Note: the PDK is modified. The flow below ran on ASAP7 with modified .lib files, in which the cells' delays, pin capacitances and power were randomly rescaled. The results are therefore not those of the original ASAP7. The other PDK files (.lef, .gds, wire RC) are unchanged.

File: config.mk
export PLATFORM = asap7
export DESIGN_NAME = mul_seq_ctrl_flat
export DESIGN_NICKNAME = d
export VERILOG_FILES = /design/src/rtl/mul_pkg.sv /design/src/rtl/mul_seq_ctrl_if.sv /design/src/rtl/mul_step.sv /design/src/rtl/mul_seq_ctrl.sv /design/src/flat_wrapper.sv
export SDC_FILE = /design/constraint.sdc
export NUM_CORES = 1
export LEC_CHECK = 0
export BUFFER_PORTS_ARGS = -buffer_cell BUFx2_ASAP7_75t_R
export CAP_MARGIN = 20
export CORE_ASPECT_RATIO = 0.8
export CORE_UTILIZATION = 25
export CORNER = WC
export DETAILED_ROUTE_END_ITERATION = 10
export PLACE_DENSITY = 0.5
export SLEW_MARGIN = 30
export SYNTH_ARGS = -nofsm -noshare
export SYNTH_HDL_FRONTEND = slang
export SYNTH_SLANG_ARGS = --single-unit
export WC_NLDM_LIB_FILES = /design/modified/asap7sc7p5t_AO_RVT_SS_nldm_211120.lib /design/modified/asap7sc7p5t_INVBUF_RVT_SS_nldm_220122.lib /design/modified/asap7sc7p5t_OA_RVT_SS_nldm_211120.lib /design/modified/asap7sc7p5t_SIMPLE_RVT_SS_nldm_211120.lib /design/modified/asap7sc7p5t_SEQ_RVT_SS_nldm_220123.lib
File: constraint.sdc
# times in ps, capacitances in fF
create_clock -name clk -period 1748 [get_ports clk]
set_input_delay 262.2 -clock clk [delete_from_list [all_inputs] [get_ports clk]]
set_output_delay 262.2 -clock clk [all_outputs]
set_load 2 [all_outputs]
File: src/rtl/mul_pkg.sv
// Shared types and constants for the sequential multiplier: state encoding,
// operand width, iteration count and operand magnitude helper.
package mul_pkg;

  localparam int MUL_W = 16;

  typedef enum logic [1:0] {
    IDLE = 2'd0,
    RUN  = 2'd1,
    NEG  = 2'd2,
    DONE = 2'd3
  } mul_state_t;

  // Number of RUN cycles needed to retire all multiplier bits.
  function automatic int iter_count(input int step);
    return MUL_W / step;
  endfunction

  // Two's-complement magnitude; the most negative value maps to 0x8000 exactly.
  function automatic logic [MUL_W-1:0] magnitude(input logic [MUL_W-1:0] v,
                                                 input logic             is_signed);
    return (is_signed && v[MUL_W-1]) ? (~v + MUL_W'(1)) : v;
  endfunction

endpackage

File: src/rtl/mul_seq_ctrl_if.sv
// Operand/result handshake bundle between the CPU execute stage (master)
// and the multiply sequencer (slave).
interface mul_seq_ctrl_if;
  import mul_pkg::*;

  // Both channels use valid/ready: a transfer happens on a rising edge where
  // valid & ready are high and flush is low; valid holds its payload until then.
  logic             in_valid;
  logic             in_ready;
  logic [MUL_W-1:0] op_a;
  logic [MUL_W-1:0] op_b;
  logic             op_signed;
  logic             flush;
  logic             busy;
  logic             out_valid;
  logic             out_ready;
  logic [MUL_W-1:0] prod_lo;
  logic [MUL_W-1:0] prod_hi;

  modport master (
    output in_valid, op_a, op_b, op_signed, flush, out_ready,
    input  in_ready, busy, out_valid, prod_lo, prod_hi
  );

  modport slave (
    input  in_valid, op_a, op_b, op_signed, flush, out_ready,
    output in_ready, busy, out_valid, prod_lo, prod_hi
  );

endinterface

File: src/rtl/mul_step.sv
// One shift-and-add iteration: adds multiplicand x STEP multiplier bits into
// the upper accumulator half, then shifts {carry, acc} right by STEP.
module mul_step
  import mul_pkg::*;
#(
  parameter int STEP = 1
) (
  input  logic [2*MUL_W-1:0] acc,
  input  logic [MUL_W-1:0]   mcand,
  input  logic [STEP-1:0]    bits,
  output logic [2*MUL_W-1:0] acc_next
);

  localparam int SUM_W = MUL_W + STEP;

  logic [SUM_W-1:0]         partial;
  logic [SUM_W-1:0]         sum;
  logic [2*MUL_W+STEP-1:0]  wide;

  // (2^16-1)*(2^STEP-1) + (2^16-1) < 2^(16+STEP), so SUM_W holds the carry.
  always_comb begin
    partial  = SUM_W'(mcand) * SUM_W'(bits);
    sum      = partial + SUM_W'(acc[2*MUL_W-1:MUL_W]);
    wide     = {sum, acc[MUL_W-1:0]};
    acc_next = wide[STEP +: 2*MUL_W];
  end

endmodule

File: src/rtl/mul_seq_ctrl.sv
// Multi-cycle 16x16 multiply sequencer: magnitudes are multiplied STEP bits per
// cycle, and signed results are corrected in one fixed NEG cycle.
module mul_seq_ctrl
  import mul_pkg::*;
#(
  parameter int STEP = 1
) (
  input  logic          clk,
  input  logic          rst_n,
  mul_seq_ctrl_if.slave bus,
  output mul_state_t    dbg_state
);

  localparam int N     = iter_count(STEP);
  localparam int CNT_W = 5;

  if (!(STEP == 1 || STEP == 2 || STEP == 4 || STEP == 8 || STEP == 16)) begin : g_bad_step
    $error("mul_seq_ctrl: STEP must be 1, 2, 4, 8 or 16");
  end

  mul_state_t         state;
  logic [MUL_W-1:0]   mcand_reg;
  logic [MUL_W-1:0]   mplier_reg;
  logic               signed_reg;
  logic               neg_flag;
  logic [2*MUL_W-1:0] acc;
  logic [2*MUL_W-1:0] acc_step;
  logic [2*MUL_W-1:0] acc_neg;
  logic [CNT_W-1:0]   count;
  logic [MUL_W-1:0]   prod_lo_reg;
  logic [MUL_W-1:0]   prod_hi_reg;
  logic               last_iter;

  mul_step #(.STEP(STEP)) u_step (
    .acc      (acc),
    .mcand    (mcand_reg),
    .bits     (mplier_reg[STEP-1:0]),
    .acc_next (acc_step)
  );

  assign acc_neg   = ~acc + (2*MUL_W)'(1);
  assign last_iter = (count == CNT_W'(N - 1));

  // Product outputs have their own registers so clearing acc on accept does
  // not disturb the result still visible from the previous multiply.
  always_ff @(posedge clk or negedge rst_n) begin
    if (!rst_n) begin
      state       <= IDLE;
      mcand_reg   <= '0;
      mplier_reg  <= '0;
      signed_reg  <= 1'b0;
      neg_flag    <= 1'b0;
      acc         <= '0;
      count       <= '0;
      prod_lo_reg <= '0;
      prod_hi_reg <= '0;
    end else if (bus.flush) begin
      state <= IDLE;
    end else begin
      case (state)
        IDLE: begin
          if (bus.in_valid) begin
            mcand_reg  <= magnitude(bus.op_a, bus.op_signed);
            mplier_reg <= magnitude(bus.op_b, bus.op_signed);
            signed_reg <= bus.op_signed;
            neg_flag   <= bus.op_signed & (bus.op_a[MUL_W-1] ^ bus.op_b[MUL_W-1]);
            acc        <= '0;
            count      <= '0;
            state      <= RUN;
          end
        end
        RUN: begin
          acc         <= acc_step;
          prod_hi_reg <= acc_step[2*MUL_W-1:MUL_W];
          prod_lo_reg <= acc_step[MUL_W-1:0];
          mplier_reg  <= mplier_reg >> STEP;
          count       <= count + CNT_W'(1);
          if (last_iter) begin
            state <= signed_reg ? NEG : DONE;
          end
        end
        NEG: begin
          // Taken for every signed multiply so latency does not depend on data.
          if (neg_flag) begin
            acc         <= acc_neg;
            prod_hi_reg <= acc_neg[2*MUL_W-1:MUL_W];
            prod_lo_reg <= acc_neg[MUL_W-1:0];
          end
          state <= DONE;
        end
        DONE: begin
          if (bus.out_ready) begin
            state <= IDLE;
          end
        end
        default: state <= IDLE;
      endcase
    end
  end

  assign bus.in_ready  = (state == IDLE) & ~bus.flush;
  assign bus.busy      = (state == RUN) | (state == NEG);
  assign bus.out_valid = (state == DONE);
  assign bus.prod_lo   = prod_lo_reg;
  assign bus.prod_hi   = prod_hi_reg;
  assign dbg_state     = state;

endmodule

File: src/flat_wrapper.sv
// flat-port wrapper written by rule: the top's interface ports become plain ports
module mul_seq_ctrl_flat import mul_pkg::*;
#(
  parameter int STEP = 1
)
  (clk, rst_n, dbg_state, bus_in_valid, bus_op_a, bus_op_b, bus_op_signed, bus_flush, bus_out_ready, bus_in_ready, bus_busy, bus_out_valid, bus_prod_lo, bus_prod_hi);
  mul_seq_ctrl_if bus_i ();
  input  logic clk;
  input  logic rst_n;
  output mul_state_t dbg_state;
  input wire logic [$bits(bus_i.in_valid)-1:0] bus_in_valid;
  input wire logic [$bits(bus_i.op_a)-1:0] bus_op_a;
  input wire logic [$bits(bus_i.op_b)-1:0] bus_op_b;
  input wire logic [$bits(bus_i.op_signed)-1:0] bus_op_signed;
  input wire logic [$bits(bus_i.flush)-1:0] bus_flush;
  input wire logic [$bits(bus_i.out_ready)-1:0] bus_out_ready;
  output wire logic [$bits(bus_i.in_ready)-1:0] bus_in_ready;
  output wire logic [$bits(bus_i.busy)-1:0] bus_busy;
  output wire logic [$bits(bus_i.out_valid)-1:0] bus_out_valid;
  output wire logic [$bits(bus_i.prod_lo)-1:0] bus_prod_lo;
  output wire logic [$bits(bus_i.prod_hi)-1:0] bus_prod_hi;
  assign bus_i.in_valid = bus_in_valid;
  assign bus_i.op_a = bus_op_a;
  assign bus_i.op_b = bus_op_b;
  assign bus_i.op_signed = bus_op_signed;
  assign bus_i.flush = bus_flush;
  assign bus_i.out_ready = bus_out_ready;
  assign bus_in_ready = bus_i.in_ready;
  assign bus_busy = bus_i.busy;
  assign bus_out_valid = bus_i.out_valid;
  assign bus_prod_lo = bus_i.prod_lo;
  assign bus_prod_hi = bus_i.prod_hi;
  mul_seq_ctrl #(.STEP(STEP)) u_core (.clk(clk), .rst_n(rst_n), .bus(bus_i), .dbg_state(dbg_state));
endmodule
File: asap7_excerpts/config.mk
# From asap7/config.mk (excerpt)
# The design's config.mk overrides what is set with ?=.
export DONT_USE_CELLS          = *x1p*_ASAP7* *xp*_ASAP7*
export DONT_USE_CELLS          += SDF* ICG*
export MIN_ROUTING_LAYER       ?= M2
export MIN_CLK_ROUTING_LAYER   ?= M4
export MAX_ROUTING_LAYER       ?= M7
File: asap7_excerpts/tech.lef
# From asap7/lef/asap7_tech_1x_201209.lef (excerpt)
LAYER M1
  TYPE ROUTING ;
  DIRECTION VERTICAL ;
  PITCH 0.036 ;
  WIDTH 0.018 ;
END M1
LAYER M2
  TYPE ROUTING ;
  DIRECTION HORIZONTAL ;
  WIDTH 0.018 ;
  PITCH 0.045 0.036 ;
END M2
LAYER M3
  TYPE ROUTING ;
  DIRECTION VERTICAL ;
  PITCH 0.036 ;
  WIDTH 0.018 ;
END M3
LAYER M4
  TYPE ROUTING ;
  DIRECTION HORIZONTAL ;
  PITCH 0.048 ;
  WIDTH 0.024 ;
END M4
LAYER M5
  TYPE ROUTING ;
  DIRECTION VERTICAL ;
  PITCH 0.048 ;
  WIDTH 0.024 ;
END M5
LAYER M6
  TYPE ROUTING ;
  DIRECTION HORIZONTAL ;
  PITCH 0.064 ;
  WIDTH 0.032 ;
END M6
LAYER M7
  TYPE ROUTING ;
  DIRECTION VERTICAL ;
  PITCH 0.064 ;
  WIDTH 0.032 ;
  TYPE ROUTING ;
  DIRECTION VERTICAL ;
END M7
# From asap7/lef/asap7sc7p5t_28_R_1x_220121a.lef (excerpt)
SITE asap7sc7p5t
  CLASS CORE ;
  SIZE 0.054 BY 0.270 ;
END asap7sc7p5t
File: asap7_excerpts/setRC.tcl
# From asap7/setRC.tcl (excerpt)
# Resistance in kohm and capacitance in fF, per um of wire. Final timing uses extracted values instead.
set_layer_rc -layer M2 -resistance 4.62311E-02 -capacitance 1.84542E-01
set_layer_rc -layer M3 -resistance 3.63251E-02 -capacitance 1.53955E-01
set_layer_rc -layer M4 -resistance 2.03083E-02 -capacitance 1.89434E-01
set_layer_rc -layer M5 -resistance 1.93005E-02 -capacitance 1.71593E-01
set_layer_rc -layer M6 -resistance 1.18619E-02 -capacitance 1.76146E-01
set_layer_rc -layer M7 -resistance 1.25311E-02 -capacitance 1.47030E-01
set_wire_rc -signal -resistance 3.23151E-02 -capacitance 1.73323E-01
set_wire_rc -clock -resistance 5.13971E-02 -capacitance 1.44549E-01
File: asap7_excerpts/modified/cells.lib
/* modified .lib (not the original values) */
/* An excerpt, not the whole library; the values are the modified ones that the flow read. Cells:
   for some kinds of gate, the type with the most total area after synthesis. Some cells of the
   worst setup path after synthesis are included. Some of that path's arcs have their delay table,
   with only the index points near the path's slews and loads. Where several tables fit an arc's
   edges, the slowest sets its delay; tables that set no delay on this path are left out. The other
   tables are samples, cut to their first index points. All files have the units and conditions of
   the first. Other cells, attributes and tables are omitted. */
/* /design/modified/asap7sc7p5t_AO_RVT_SS_nldm_211120.lib (modified) */
library (asap7sc7p5t_AO_RVT_SS_nldm_211120) {
  delay_model : table_lookup;
  capacitive_load_unit (1,ff);
  leakage_power_unit : "1pW";
  time_unit : "1ps";
  voltage_unit : "1V";
  nom_voltage : 0.63;
  lu_table_template (delay_template_7x7_x1) {
    variable_1 : input_net_transition;
    variable_2 : total_output_net_capacitance;
  }
  power_lut_template (power_template_7x7_x1) {
    variable_1 : input_transition_time;
    variable_2 : total_output_net_capacitance;
  }
  cell (AO21x1_ASAP7_75t_R) {
    area : 0.08748;
    leakage_power () {
      value : 781.829;
    }
    pin (Y) {
      direction : output;
      function : "(A1 * A2) + (B)";
      timing () {
        related_pin : "B";
        timing_sense : positive_unate;
        timing_type : combinational;
        when : "(!A1 * A2)";
        cell_fall (delay_template_7x7_x1) {
          index_1 ("20, 40, 80");
          index_2 ("0.72, 1.44");
          values ( \
            "61.0762, 69.1842", \
            "69.313, 77.4251", \
            "81.2004, 89.9005" \
          );
        }
      }
      internal_power () {
        related_pin : "B";
        when : "(!A1 * !A2)";
        rise_power (power_template_7x7_x1) {
          index_1 ("5, 10");
          index_2 ("0.72, 1.44");
          values ( \
            "0.0866958, 0.0895398", \
            "0.0841845, 0.0871386" \
          );
        }
      }
    }
    pin (A1) {
      direction : input;
      capacitance : 0.550521;
    }
    pin (A2) {
      direction : input;
      capacitance : 0.56523;
    }
    pin (B) {
      direction : input;
      capacitance : 0.566181;
    }
  }
}
/* /design/modified/asap7sc7p5t_INVBUF_RVT_SS_nldm_220122.lib (modified) */
library (asap7sc7p5t_INVBUF_RVT_SS_nldm_211120) {
  lu_table_template (delay_template_7x7_x1) {
    variable_1 : input_net_transition;
    variable_2 : total_output_net_capacitance;
  }
  cell (BUFx2_ASAP7_75t_R) {
    area : 0.0729;
    leakage_power () {
      value : 1206.98;
    }
    pin (Y) {
      direction : output;
      function : "A";
      timing () {
        related_pin : "A";
        timing_sense : positive_unate;
        timing_type : combinational;
        cell_fall (delay_template_7x7_x1) {
          index_1 ("20, 40, 80, 160");
          index_2 ("1.44, 2.88, 5.76, 11.52");
          values ( \
            "38.2317, 43.6241, 52.7884, 69.6107", \
            "46.3875, 51.7888, 60.9166, 77.5644", \
            "59.2599, 65.0192, 74.4982, 91.4119", \
            "76.0899, 82.4665, 92.4425, 109.792" \
          );
        }
      }
    }
    pin (A) {
      direction : input;
      capacitance : 0.52676;
    }
  }
  cell (INVx1_ASAP7_75t_R) {
    area : 0.04374;
    leakage_power () {
      value : 693.015;
    }
    pin (Y) {
      direction : output;
      function : "!A";
      timing () {
        related_pin : "A";
        timing_sense : negative_unate;
        timing_type : combinational;
        cell_fall (delay_template_7x7_x1) {
          index_1 ("160, 320");
          index_2 ("0.72, 1.44");
          values ( \
            "51.4665, 68.8756", \
            "68.8875, 93.4148" \
          );
        }
      }
    }
    pin (A) {
      direction : input;
      capacitance : 0.509314;
    }
  }
}
/* /design/modified/asap7sc7p5t_OA_RVT_SS_nldm_211120.lib (modified) */
library (asap7sc7p5t_OA_RVT_SS_nldm_211120) {
  lu_table_template (delay_template_7x7_x1) {
    variable_1 : input_net_transition;
    variable_2 : total_output_net_capacitance;
  }
  cell (OA211x2_ASAP7_75t_R) {
    area : 0.11664;
    leakage_power () {
      value : 1459.07;
    }
    pin (Y) {
      direction : output;
      function : "(A1 * B * C) + (A2 * B * C)";
    }
    pin (A1) {
      direction : input;
      capacitance : 0.470619;
    }
    pin (A2) {
      direction : input;
      capacitance : 0.500659;
    }
    pin (B) {
      direction : input;
      capacitance : 0.37954;
    }
    pin (C) {
      direction : input;
      capacitance : 0.390162;
    }
  }
  cell (OA21x2_ASAP7_75t_R) {
    area : 0.10206;
    pin (Y) {
      direction : output;
      function : "(A1 * B) + (A2 * B)";
      timing () {
        related_pin : "A1";
        timing_sense : positive_unate;
        timing_type : combinational;
        cell_fall (delay_template_7x7_x1) {
          index_1 ("20, 40");
          index_2 ("2.88, 5.76, 11.52");
          values ( \
            "66.4368, 79.1954, 101.459", \
            "73.3624, 86.1317, 108.302" \
          );
        }
      }
    }
    pin (A1) {
      direction : input;
      capacitance : 0.533525;
    }
    pin (A2) {
      direction : input;
      capacitance : 0.564641;
    }
    pin (B) {
      direction : input;
      capacitance : 0.552872;
    }
  }
}
/* /design/modified/asap7sc7p5t_SIMPLE_RVT_SS_nldm_211120.lib (modified) */
library (asap7sc7p5t_SIMPLE_RVT_SS_nldm_211120) {
  lu_table_template (delay_template_7x7_x1) {
    variable_1 : input_net_transition;
    variable_2 : total_output_net_capacitance;
  }
  power_lut_template (power_template_7x7_x1) {
    variable_1 : input_transition_time;
    variable_2 : total_output_net_capacitance;
  }
  cell (AND2x2_ASAP7_75t_R) {
    area : 0.08748;
    leakage_power () {
      value : 2190.71;
    }
    pin (Y) {
      direction : output;
      function : "(A * B)";
      timing () {
        related_pin : "A";
        timing_sense : positive_unate;
        timing_type : combinational;
        cell_rise (delay_template_7x7_x1) {
          index_1 ("5, 10, 20");
          index_2 ("1.44, 2.88, 5.76");
          values ( \
            "50.4302, 60.5421, 78.352", \
            "52.9716, 63.0784, 80.9008", \
            "57.6401, 67.7155, 85.5324" \
          );
        }
      }
    }
    pin (A) {
      direction : input;
      capacitance : 0.451971;
    }
    pin (B) {
      direction : input;
      capacitance : 0.495292;
    }
  }
  cell (FAx1_ASAP7_75t_R) {
    area : 0.20412;
    pin (CON) {
      direction : output;
      function : "(!A * !B) + (!A * !CI) + (!B * !CI)";
      timing () {
        related_pin : "B";
        timing_sense : negative_unate;
        timing_type : combinational;
        when : "(!A * CI)";
        cell_rise (delay_template_7x7_x1) {
          index_1 ("20, 40");
          index_2 ("2.88, 5.76, 11.52");
          values ( \
            "112.895, 177.715, 307.199", \
            "123.032, 188.236, 317.835" \
          );
        }
      }
    }
    pin (SN) {
      direction : output;
      function : "(A * B * !CI) + (A * !B * CI) + (!A * B * CI) + (!A * !B * !CI)";
    }
    pin (A) {
      direction : input;
      capacitance : 1.39558;
    }
    pin (B) {
      direction : input;
      capacitance : 1.52701;
    }
    pin (CI) {
      direction : input;
      capacitance : 1.15876;
    }
  }
  cell (MAJx2_ASAP7_75t_R) {
    area : 0.13122;
    leakage_power () {
      value : 2313.96;
    }
    pin (Y) {
      direction : output;
      function : "(A * B) + (A * C) + (B * C)";
    }
    pin (A) {
      direction : input;
      capacitance : 0.46138;
    }
    pin (B) {
      direction : input;
      capacitance : 0.868371;
    }
    pin (C) {
      direction : input;
      capacitance : 0.732575;
    }
  }
  cell (NAND2x1_ASAP7_75t_R) {
    area : 0.08748;
    leakage_power () {
      value : 509.95;
    }
    pin (Y) {
      direction : output;
      function : "(!A) + (!B)";
      timing () {
        related_pin : "A";
        timing_sense : negative_unate;
        timing_type : combinational;
        cell_rise (delay_template_7x7_x1) {
          index_1 ("5, 10, 20");
          index_2 ("0.72, 1.44");
          values ( \
            "17.5116, 23.0643", \
            "19.4351, 25.0355", \
            "23.5738, 29.1401" \
          );
        }
      }
    }
    pin (A) {
      direction : input;
      capacitance : 0.776915;
    }
    pin (B) {
      direction : input;
      capacitance : 0.776533;
    }
  }
  cell (NOR2x1_ASAP7_75t_R) {
    area : 0.08748;
    leakage_power () {
      value : 1122.6;
    }
    pin (Y) {
      direction : output;
      function : "(!A * !B)";
      timing () {
        related_pin : "A";
        timing_sense : negative_unate;
        timing_type : combinational;
        cell_rise (delay_template_7x7_x1) {
          index_1 ("5, 10");
          index_2 ("0.72, 1.44, 2.88");
          values ( \
            "16.3153, 21.7559, 32.5184", \
            "18.2249, 23.7058, 34.5125" \
          );
        }
      }
    }
    pin (A) {
      direction : input;
      capacitance : 0.770968;
    }
    pin (B) {
      direction : input;
      capacitance : 0.783636;
    }
  }
  cell (OR3x1_ASAP7_75t_R) {
    area : 0.08748;
    leakage_power () {
      value : 1093.58;
    }
    pin (Y) {
      direction : output;
      function : "(A) + (B) + (C)";
      timing () {
        related_pin : "A";
        timing_sense : positive_unate;
        timing_type : combinational;
        cell_fall (delay_template_7x7_x1) {
          index_1 ("20, 40, 80");
          index_2 ("0.72, 1.44");
          values ( \
            "47.5494, 53.6269", \
            "53.6474, 59.6872", \
            "64.006, 70.555" \
          );
        }
      }
    }
    pin (A) {
      direction : input;
      capacitance : 0.42836;
    }
    pin (B) {
      direction : input;
      capacitance : 0.398504;
    }
    pin (C) {
      direction : input;
      capacitance : 0.398911;
    }
  }
  cell (TIEHIx1_ASAP7_75t_R) {
    area : 0.04374;
    leakage_power () {
      value : 0.58683;
    }
    pin (H) {
      direction : output;
      function : "1";
    }
  }
  cell (XNOR2x2_ASAP7_75t_R) {
    area : 0.16038;
    leakage_power () {
      value : 1902.38;
    }
    pin (Y) {
      direction : output;
      function : "(A * B) + (!A * !B)";
      internal_power () {
        related_pin : "B";
        when : "!A";
        rise_power (power_template_7x7_x1) {
          index_1 ("5, 10, 20");
          index_2 ("1.44, 2.88");
          values ( \
            "0.4972, 0.504294", \
            "0.49265, 0.499595", \
            "0.488162, 0.495147" \
          );
        }
      }
    }
    pin (A) {
      direction : input;
      capacitance : 0.667621;
    }
    pin (B) {
      direction : input;
      capacitance : 0.635505;
    }
  }
  cell (XOR2x2_ASAP7_75t_R) {
    area : 0.16038;
    pin (Y) {
      direction : output;
      function : "(A * !B) + (!A * B)";
      timing () {
        related_pin : "B";
        timing_sense : positive_unate;
        timing_type : combinational;
        when : "!A";
        cell_fall (delay_template_7x7_x1) {
          index_1 ("20, 40");
          index_2 ("1.44, 2.88");
          values ( \
            "77.5115, 87.3661", \
            "86.4082, 96.2884" \
          );
        }
      }
    }
    pin (A) {
      direction : input;
      capacitance : 0.626969;
    }
    pin (B) {
      direction : input;
      capacitance : 0.666855;
    }
  }
}
/* /design/modified/asap7sc7p5t_SEQ_RVT_SS_nldm_220123.lib (modified) */
library (asap7sc7p5t_SEQ_RVT_SS_nldm_220123) {
  lu_table_template (delay_template_7x7) {
    variable_1 : input_net_transition;
    variable_2 : total_output_net_capacitance;
  }
  power_lut_template (passive_power_template_7x1) {
    variable_1 : input_transition_time;
  }
  cell (DFFASRHQNx1_ASAP7_75t_R) {
    area : 0.37908;
    leakage_power () {
      value : 2442.68;
    }
    pin (QN) {
      direction : output;
      function : "IQN";
      timing () {
        related_pin : "CLK";
        timing_sense : non_unate;
        timing_type : rising_edge;
        cell_fall (delay_template_7x7) {
          index_1 ("5, 10, 20");
          index_2 ("1.44, 2.88, 5.76");
          values ( \
            "142.62, 165.191, 197.866", \
            "145.567, 168.143, 200.795", \
            "151.415, 173.998, 206.665" \
          );
        }
      }
    }
    pin (CLK) {
      direction : input;
      capacitance : 0.373225;
      internal_power () {
        when : "(!D * !RESETN * !SETN * !QN)";
        rise_power (passive_power_template_7x1) {
          index_1 ("5, 10, 20");
          values ( \
            "0.229249, 0.227552, 0.224862" \
          );
        }
      }
    }
    pin (D) {
      direction : input;
      capacitance : 0.453917;
    }
    pin (RESETN) {
      direction : input;
      capacitance : 0.605461;
    }
    pin (SETN) {
      direction : input;
      capacitance : 0.882713;
    }
    ff (IQN,IQNN) {
      clear : "!SETN";
      clocked_on : "CLK";
      next_state : "!D";
      preset : "!RESETN";
    }
  }
}
Results with the modified .lib:
# Word level (Yosys, flattened, before mapping)
# Index checks and enable logic that the tools add are counted.
[totals]
wordCells = 62
output_inout_bits = 37
ff_bits = 105
[op_classes]
mul = 1
n_eq_ne = 9
muxes = 19
bitwise_logic = 8
addsub = 5
reduce_logical = 11
[ops]
columns = ["operator", "count"]
rows = [
  ["case mux 16 bit (2 select lines)", 3],
  ["case mux 32 bit (3 select lines)", 1],
  ["two-way mux 16 bit", 5],
  ["two-way mux 32 bit", 2],
  ["adder 16 x 1 -> 16 bit (second input constant)", 2],
  ["adder 32 x 1 -> 32 bit (second input constant)", 1],
  ["NOT 16 bit", 2],
  ["NOT 32 bit", 1],
  ["adder 17 x 16 -> 17 bit", 1],
  ["multiplier 16 x 1 -> 17 bit", 1],
  ["AND reduction 3 bit", 4],
  ["case mux 5 bit (2 select lines)", 1],
  ["two-way mux 2 bit", 4],
  ["case mux 2 bit (4 select lines)", 1],
  ["!= test 3 bit (second input constant)", 2],
  ["adder 5 x 1 -> 5 bit (second input constant)", 1],
  ["== test 5 x 4 -> 1 bit (second input constant)", 1],
  ["two-way mux 5 bit", 1],
  ["== test 2 bit (second input constant)", 2],
  ["AND reduction 4 bit", 1],
  ["nonzero test 2 bit", 2],
  ["!= test 3 x 2 -> 1 bit (second input constant)", 1],
  ["nonzero test 3 bit", 1],
  ["bitwise AND 1 bit", 2],
  ["other kinds (9)", 10],
]

# Depth between registers and ports, before layout
[logic_depth]
ltp_word = 5
mapped_depth = 16
mapped_depth_nobuf = 11

# Cells and area by module
# A second synthesis with hierarchy kept.
[hier_totals]
cells_unflattened = 1003
hier_area_um2 = 128.946
[by_module_without_submodules]
columns = ["mod", "cells_each", "seq_area_each_um2", "area_each_um2", "n_inst"]
rows = [
  ["mul_seq_ctrl", 788, 39.803, 106.682, 1],
  ["mul_step", 215, 0.000, 22.264, 1],
]

# Least setup slack after synthesis
# No wires, ideal clock.
[synth_timing]
path_type = "flip-flop to flip-flop"
start = "reg u_core.mplier_reg[0]"
end = "reg u_core.prod_hi_reg[11] (netlist: u_core.bus.prod_hi[11])"
arrival_ps = 1254.4
synth_period_minus_slack_ps = 1322.7
path_buffers = 4
setup_time_ps = 68.3
slack_ps = 425.3
stages_incl_launch_ff = 16
path_cell_list = "DFFASRHQNx1 -> BUFx2 -> BUFx2 -> BUFx2 -> OR3x1 -> BUFx2 -> FAx1 -> INVx1 -> OR4x1 -> AO221x1 -> AO21x1 -> OA221x2 -> OA21x2 -> XOR2x2 -> OA211x2 -> AOI21x1"
[synth_between]
elab_chain_cells = 3
[synth_rtl]
columns = ["item", "line", "text"]
rows = [
  ["start: declaration", "mul_seq_ctrl.sv:23", "logic [MUL_W-1:0] mplier_reg;"],
  ["start signal: assignment", "mul_seq_ctrl.sv:64", "mplier_reg <= magnitude(bus.op_b, bus.op_signed);"],
  ["start signal: assignment", "mul_seq_ctrl.sv:76", "mplier_reg <= mplier_reg >> STEP;"],
  ["multiplier 16 x 1 -> 17 bit", "mul_step.sv:22", "partial = SUM_W'(mcand) * SUM_W'(bits);"],
  ["adder 17 x 16 -> 17 bit", "mul_step.sv:23", "sum = partial + SUM_W'(acc[2*MUL_W-1:MUL_W]);"],
  ["case mux 16 bit (2 select lines)", "mul_seq_ctrl.sv:60", "case (state)"],
  ["end signal: assignment", "mul_seq_ctrl.sv:74", "prod_hi_reg <= acc_step[2*MUL_W-1:MUL_W];"],
  ["end signal: assignment", "mul_seq_ctrl.sv:86", "prod_hi_reg <= acc_neg[2*MUL_W-1:MUL_W];"],
  ["end: declaration", "mul_seq_ctrl.sv:31", "logic [MUL_W-1:0] prod_hi_reg;"],
]
# Every way passes these cells.
# A chain may end at the register's enable or synchronous reset.

# Final worst setup path
[layout_timing]
start = "reg u_core.acc[1]"
end = "reg u_core.prod_hi_reg[13] (netlist: u_core.bus.prod_hi[13])"
[layout_between]
elab_chain_cells = 4
[layout_rtl]
columns = ["item", "line", "text"]
rows = [
  ["start: declaration", "mul_seq_ctrl.sv:26", "logic [2*MUL_W-1:0] acc;"],
  ["start signal: assignment", "mul_seq_ctrl.sv:73", "acc <= acc_step;"],
  ["start signal: assignment", "mul_seq_ctrl.sv:85", "acc <= acc_neg;"],
  ["NOT 32 bit", "mul_seq_ctrl.sv:41", "assign acc_neg = ~acc + (2*MUL_W)'(1);"],
  ["adder 32 x 1 -> 32 bit", "mul_seq_ctrl.sv:41", ""],
  ["two-way mux 16 bit", "mul_seq_ctrl.sv:84", "if (neg_flag) begin"],
  ["case mux 16 bit (2 select lines)", "mul_seq_ctrl.sv:60", ""],
]
# Every way passes these cells. The select of a mux whose other input is x is not followed.

# Use of the excerpt's cells after synthesis
[synth_cells_by_type]
columns = ["lib_cell", "count", "area_um2"]
rows = [
  ["DFFASRHQNx1", 105, 39.803],
  ["XNOR2x2", 57, 9.142],
  ["AO21x1", 97, 8.486],
  ["OA211x2", 44, 5.132],
  ["OA21x2", 49, 5.001],
  ["INVx1", 93, 4.068],
  ["OR3x1", 45, 3.937],
  ["NAND2x1", 42, 3.674],
  ["BUFx2", 48, 3.499],
  ["AND2x2", 35, 3.062],
  ["NOR2x1", 23, 2.012],
  ["XOR2x2", 11, 1.764],
  ["MAJx2", 7, 0.919],
  ["FAx1", 1, 0.204],
  ["TIEHIx1", 1, 0.044],
  ["other types (30)", 219, 26.652],
  ["all cells", 877, 117.398],
]

# Worst setup path after synthesis, arc by arc
# No wires, ideal clock.
[synth_path_start]
path_type = "flip-flop to flip-flop"
launch_clk_at_ps = 0.0
[synth_path_arcs]
columns = ["lib_cell", "pins", "edge_in_out", "input_slew_ps", "load_fF", "arc_delay_ps", "t_out_ps"]
rows = [
  ["DFFASRHQNx1", "CLK -> QN", "rise -> fall", 0.0, 3.75, 172.1, 172.1],
  ["BUFx2", "A -> Y", "fall -> fall", 108.4, 5.70, 80.7, 252.7],
  ["BUFx2", "A -> Y", "fall -> fall", 44.3, 5.42, 61.3, 314.0],
  ["BUFx2", "A -> Y", "fall -> fall", 39.8, 7.29, 65.3, 379.3],
  ["OR3x1", "A -> Y", "fall -> fall", 50.0, 0.53, 54.6, 433.9],
  ["BUFx2", "A -> Y", "fall -> fall", 21.3, 1.97, 40.7, 474.6],
  ["FAx1", "B -> CON", "fall -> rise", 20.3, 3.32, 122.9, 597.5],
  ["INVx1", "A -> Y", "rise -> fall", 228.6, 1.29, 75.1, 672.6],
  ["OR4x1", "D -> Y", "fall -> fall", 89.7, 0.52, 74.1, 746.7],
  ["AO221x1", "B1 -> Y", "fall -> fall", 24.4, 0.57, 78.3, 825.0],
  ["AO21x1", "B -> Y", "fall -> fall", 34.0, 1.36, 74.0, 899.0],
  ["OA221x2", "B1 -> Y", "fall -> fall", 42.2, 1.67, 84.6, 983.6],
  ["OA21x2", "A1 -> Y", "fall -> fall", 33.3, 3.13, 72.2, 1055.8],
  ["XOR2x2", "B -> Y", "fall -> fall", 38.7, 1.00, 82.8, 1138.6],
  ["OA211x2", "A2 -> Y", "fall -> fall", 29.6, 1.14, 79.3, 1217.9],
  ["AOI21x1", "B -> Y", "fall -> rise", 33.8, 0.45, 36.4, 1254.4],
]
[synth_path_end]
arrival_ps = 1254.4
required_time_ps = 1679.7
slack_ps = 425.3

Results with the modified .lib:
==> results.cfg <==
[synth]
synth_adder_area_share = 0.009563
synthDistinctLibCells = 45
synth_xor_area_frac = 0.09886
avgSynthCellArea_um2 = 0.1339
synth.yosys.seq_area_share = 0.3390
syn_area_um2 = 117.4
synth_seq_cells = 105
yosysTopAreaCellShare = 0.3390
synth-simple-area-share = 0.1808
yosysTopAreaCell = DFFASRHQNx1
synth-compound-area-share = 0.2926
synthArstFlopShare = 1.000
synth_comb_area_leader = compound AO/OA/AOI/OAI gates
synth_area_leaders = DFFASRHQNx1 34%, XNOR2x2 7.8%, AO21x1 7.2%
ys_warn_count = 1
synthFlopType = DFFASRHQNx1
syn_inst = 877

[timing]
tightest_slew_ps = 211.4
setup_tns_ps = 0
rsz0062_at_grt = false
period_needed_ps = 1198
holdWs_ps = 137.8
finalClockSkew_ps = 6.887
hold_viol_final = 0
drv_slew = 0
fmax_ghz = 0.8346
setup_violations = 0
finalCritPeriodShare = 0.6855
slew_headroom = 0.3393

[critical_path]
worstPathRequired_ps = 1805
cp-start-kind = register
path_class = reg -> reg
cp.arrival_ps = 1256
reg2regPathDepth = 9
cp-end-kind = register
path_max_fanout = 11
reg2reg_slack_ps = 550

[cells_and_area]
n_antenna_cell = 0
largest_reg_flops = 32
final_cell_mix = 105 x DFFASRHQNx1, 105 x TIEHIx1, 98 x BUFx2
final_util = 0.2854
nets = 1076
regMostFlops = u_core.acc
drive_gt1_frac = 0.3647
area_growth_pct = 12.74
fillers = 2155

[detailed_routing]
antenna_left = 0
totalWireLength_um = 2796
viasPerCell = 7.302
route.detailed.drc = 0
post_drt_wl_per_cell_um = 2.361
drt_pass1_iterations = 4
vias = 8646
drtIter0Drc = 217

[cts]
cts_tree = done
clkTransAtPathRegs_ps = 34
clock_path_buffers = 2
cts_resized = 0
cts-buffers-inserted = 9
root_buffer = BUFx8
h-tree-depth = 3
cts_setup_buffers = 0
clock-sinks = 105
insertion_delay_ps = 102
cts_hold_buf = 0

[power_and_ir_drop]
power_frac_clock = 0.157
intPower_uw = 197.2
comb_power_share = 0.543
vdd_drop_max_uv = 587.8
switchingPower_uw = 94.39
powerDensity_nw_per_um2 = 2210
p_seq_frac = 0.300
leakage_uw = 0.8600
sw_frac_of_total = 0.3227

[global_routing]
grt-ovfl-total = 0
grt_start_max_net_pins = 63
grt_usage = 0.06022
grt_pass1_vias = 7465
grt_pass1_wl_um = 4261

[job]
max_cap_viol_count = 0

[placement]
hpwl_um = 2034
place.gp.congestion = 0.5462
portBuffers = 74

[floorplanning]
top_level_ports = 75
rows = 71
die_h_um = 21.38
initial_core_util = 0.2531
dieArea_um2 = 560.8
die_w_um = 26.23
core_um2 = 463.8

[min_path]
hold_path.class = reg -> reg
holdPathStages = 1

[run_status]
outcome = completed
metal layers:
metal | routed length, um | track usage
M6 | 0 | 0
M4 | 204 | 0.02045
M5 | 45 | 0.009670
M7 | 0 | 0
M3 | 1175 | 0.09989
M2 | 1371 | 0.1659
worst max-delay path: stages, from the launching register on:
cell         delay (ps)
DFFASRHQNx1         192
AND5x2              158
AND5x2              169
AND4x2              164
AND4x1              118
AND3x1               91
AND2x2               76
XOR2x1               59
AND3x1               88
OR3x1                35
cell type report:
class                      instances  area, um2  share of cell area
inverter                          93      4.082             0.03084
clock inverter                     6     0.9623            0.007270
clock buffer                      10      1.837             0.01388
multi-input combinational        614      68.34              0.5163
tap                              142      4.141             0.03128
sequential                       105      39.80              0.3007
timing repair buffer             109      8.602             0.06499
tie                              105      4.593             0.03470
synth_stat cells (2+ instances only):
master and count:
AND2x2 35, AND2x4 2, AND3x1 26, AND4x1 3, AND4x2 3, AND5x1 2, AND5x2 4, AO21x1 97
AO221x1 7, AO22x1 15, AO31x2 4, AO32x1 21, AOI211x1 3, AOI21x1 34, AOI221x1 2, AOI22x1 8
BUFx2 48, BUFx3 9, BUFx4f 2, BUFx6f 3, DFFASRHQNx1 105, INVx1 93, MAJx2 7, NAND2x1 42
NOR2x1 23, OA211x2 44, OA21x2 49, OA221x2 2, OA22x2 2, OA31x2 2, OAI21x1 18, OR2x2 29
OR3x1 45, OR4x1 7, OR5x1 3, XNOR2x2 57, XOR2x1 3, XOR2x2 11
power groups by stage:
stage,registers [uW],logic (uW),clock network (uW)
2_1_floorplan,84.7,138,0
3_3_place_gp,90.6,155,0
3_5_place_dp,90.2,157,0
4_1_cts,88.8,157,47.0
5_1_grt,88.9,167,48.7
6_report,87.6,159,46.0
cells by family (layout without fill, tap and decap cells):
logic type,count (synthesis),after routing
compound gates,308,308
xor+xnor,72,72
fa+ha+maj,8,8
buf+inv,157,218
flops,105,105
other cells,1,105
simple gates,226,226
path summary, 6_finish.rpt:
| path | start | end |
|---|---|---|
| worst max-delay path | u_core.acc[1] | u_core.bus.prod_hi[13] |
| worst min-delay path | u_core.mplier_reg[12] | u_core.mplier_reg[12] |
| worst max register to register | u_core.acc[1] | u_core.bus.prod_hi[13] |
| worst min register to register | u_core.mplier_reg[12] | u_core.mplier_reg[12] |
| max in group asynchronous | rst_n | u_core.mcand_reg[4] |
| min in group asynchronous | rst_n | u_core.bus.prod_lo[11] |
per-stage QoR:
stage,std cells,area [um2],power (uW),setup slack (ps)
global placement,1153,128.0,245.4,537.7
CTS,1175,131.3,292.7,548.7
floorplan,981,121.9,223.1,425.3
global route,1184,132.4,304.1,509.6
finish,1184,132.4,292.5,549.8
detailed placement,1159,128.5,246.9,551.2
(Power assumes the default switching activity.)
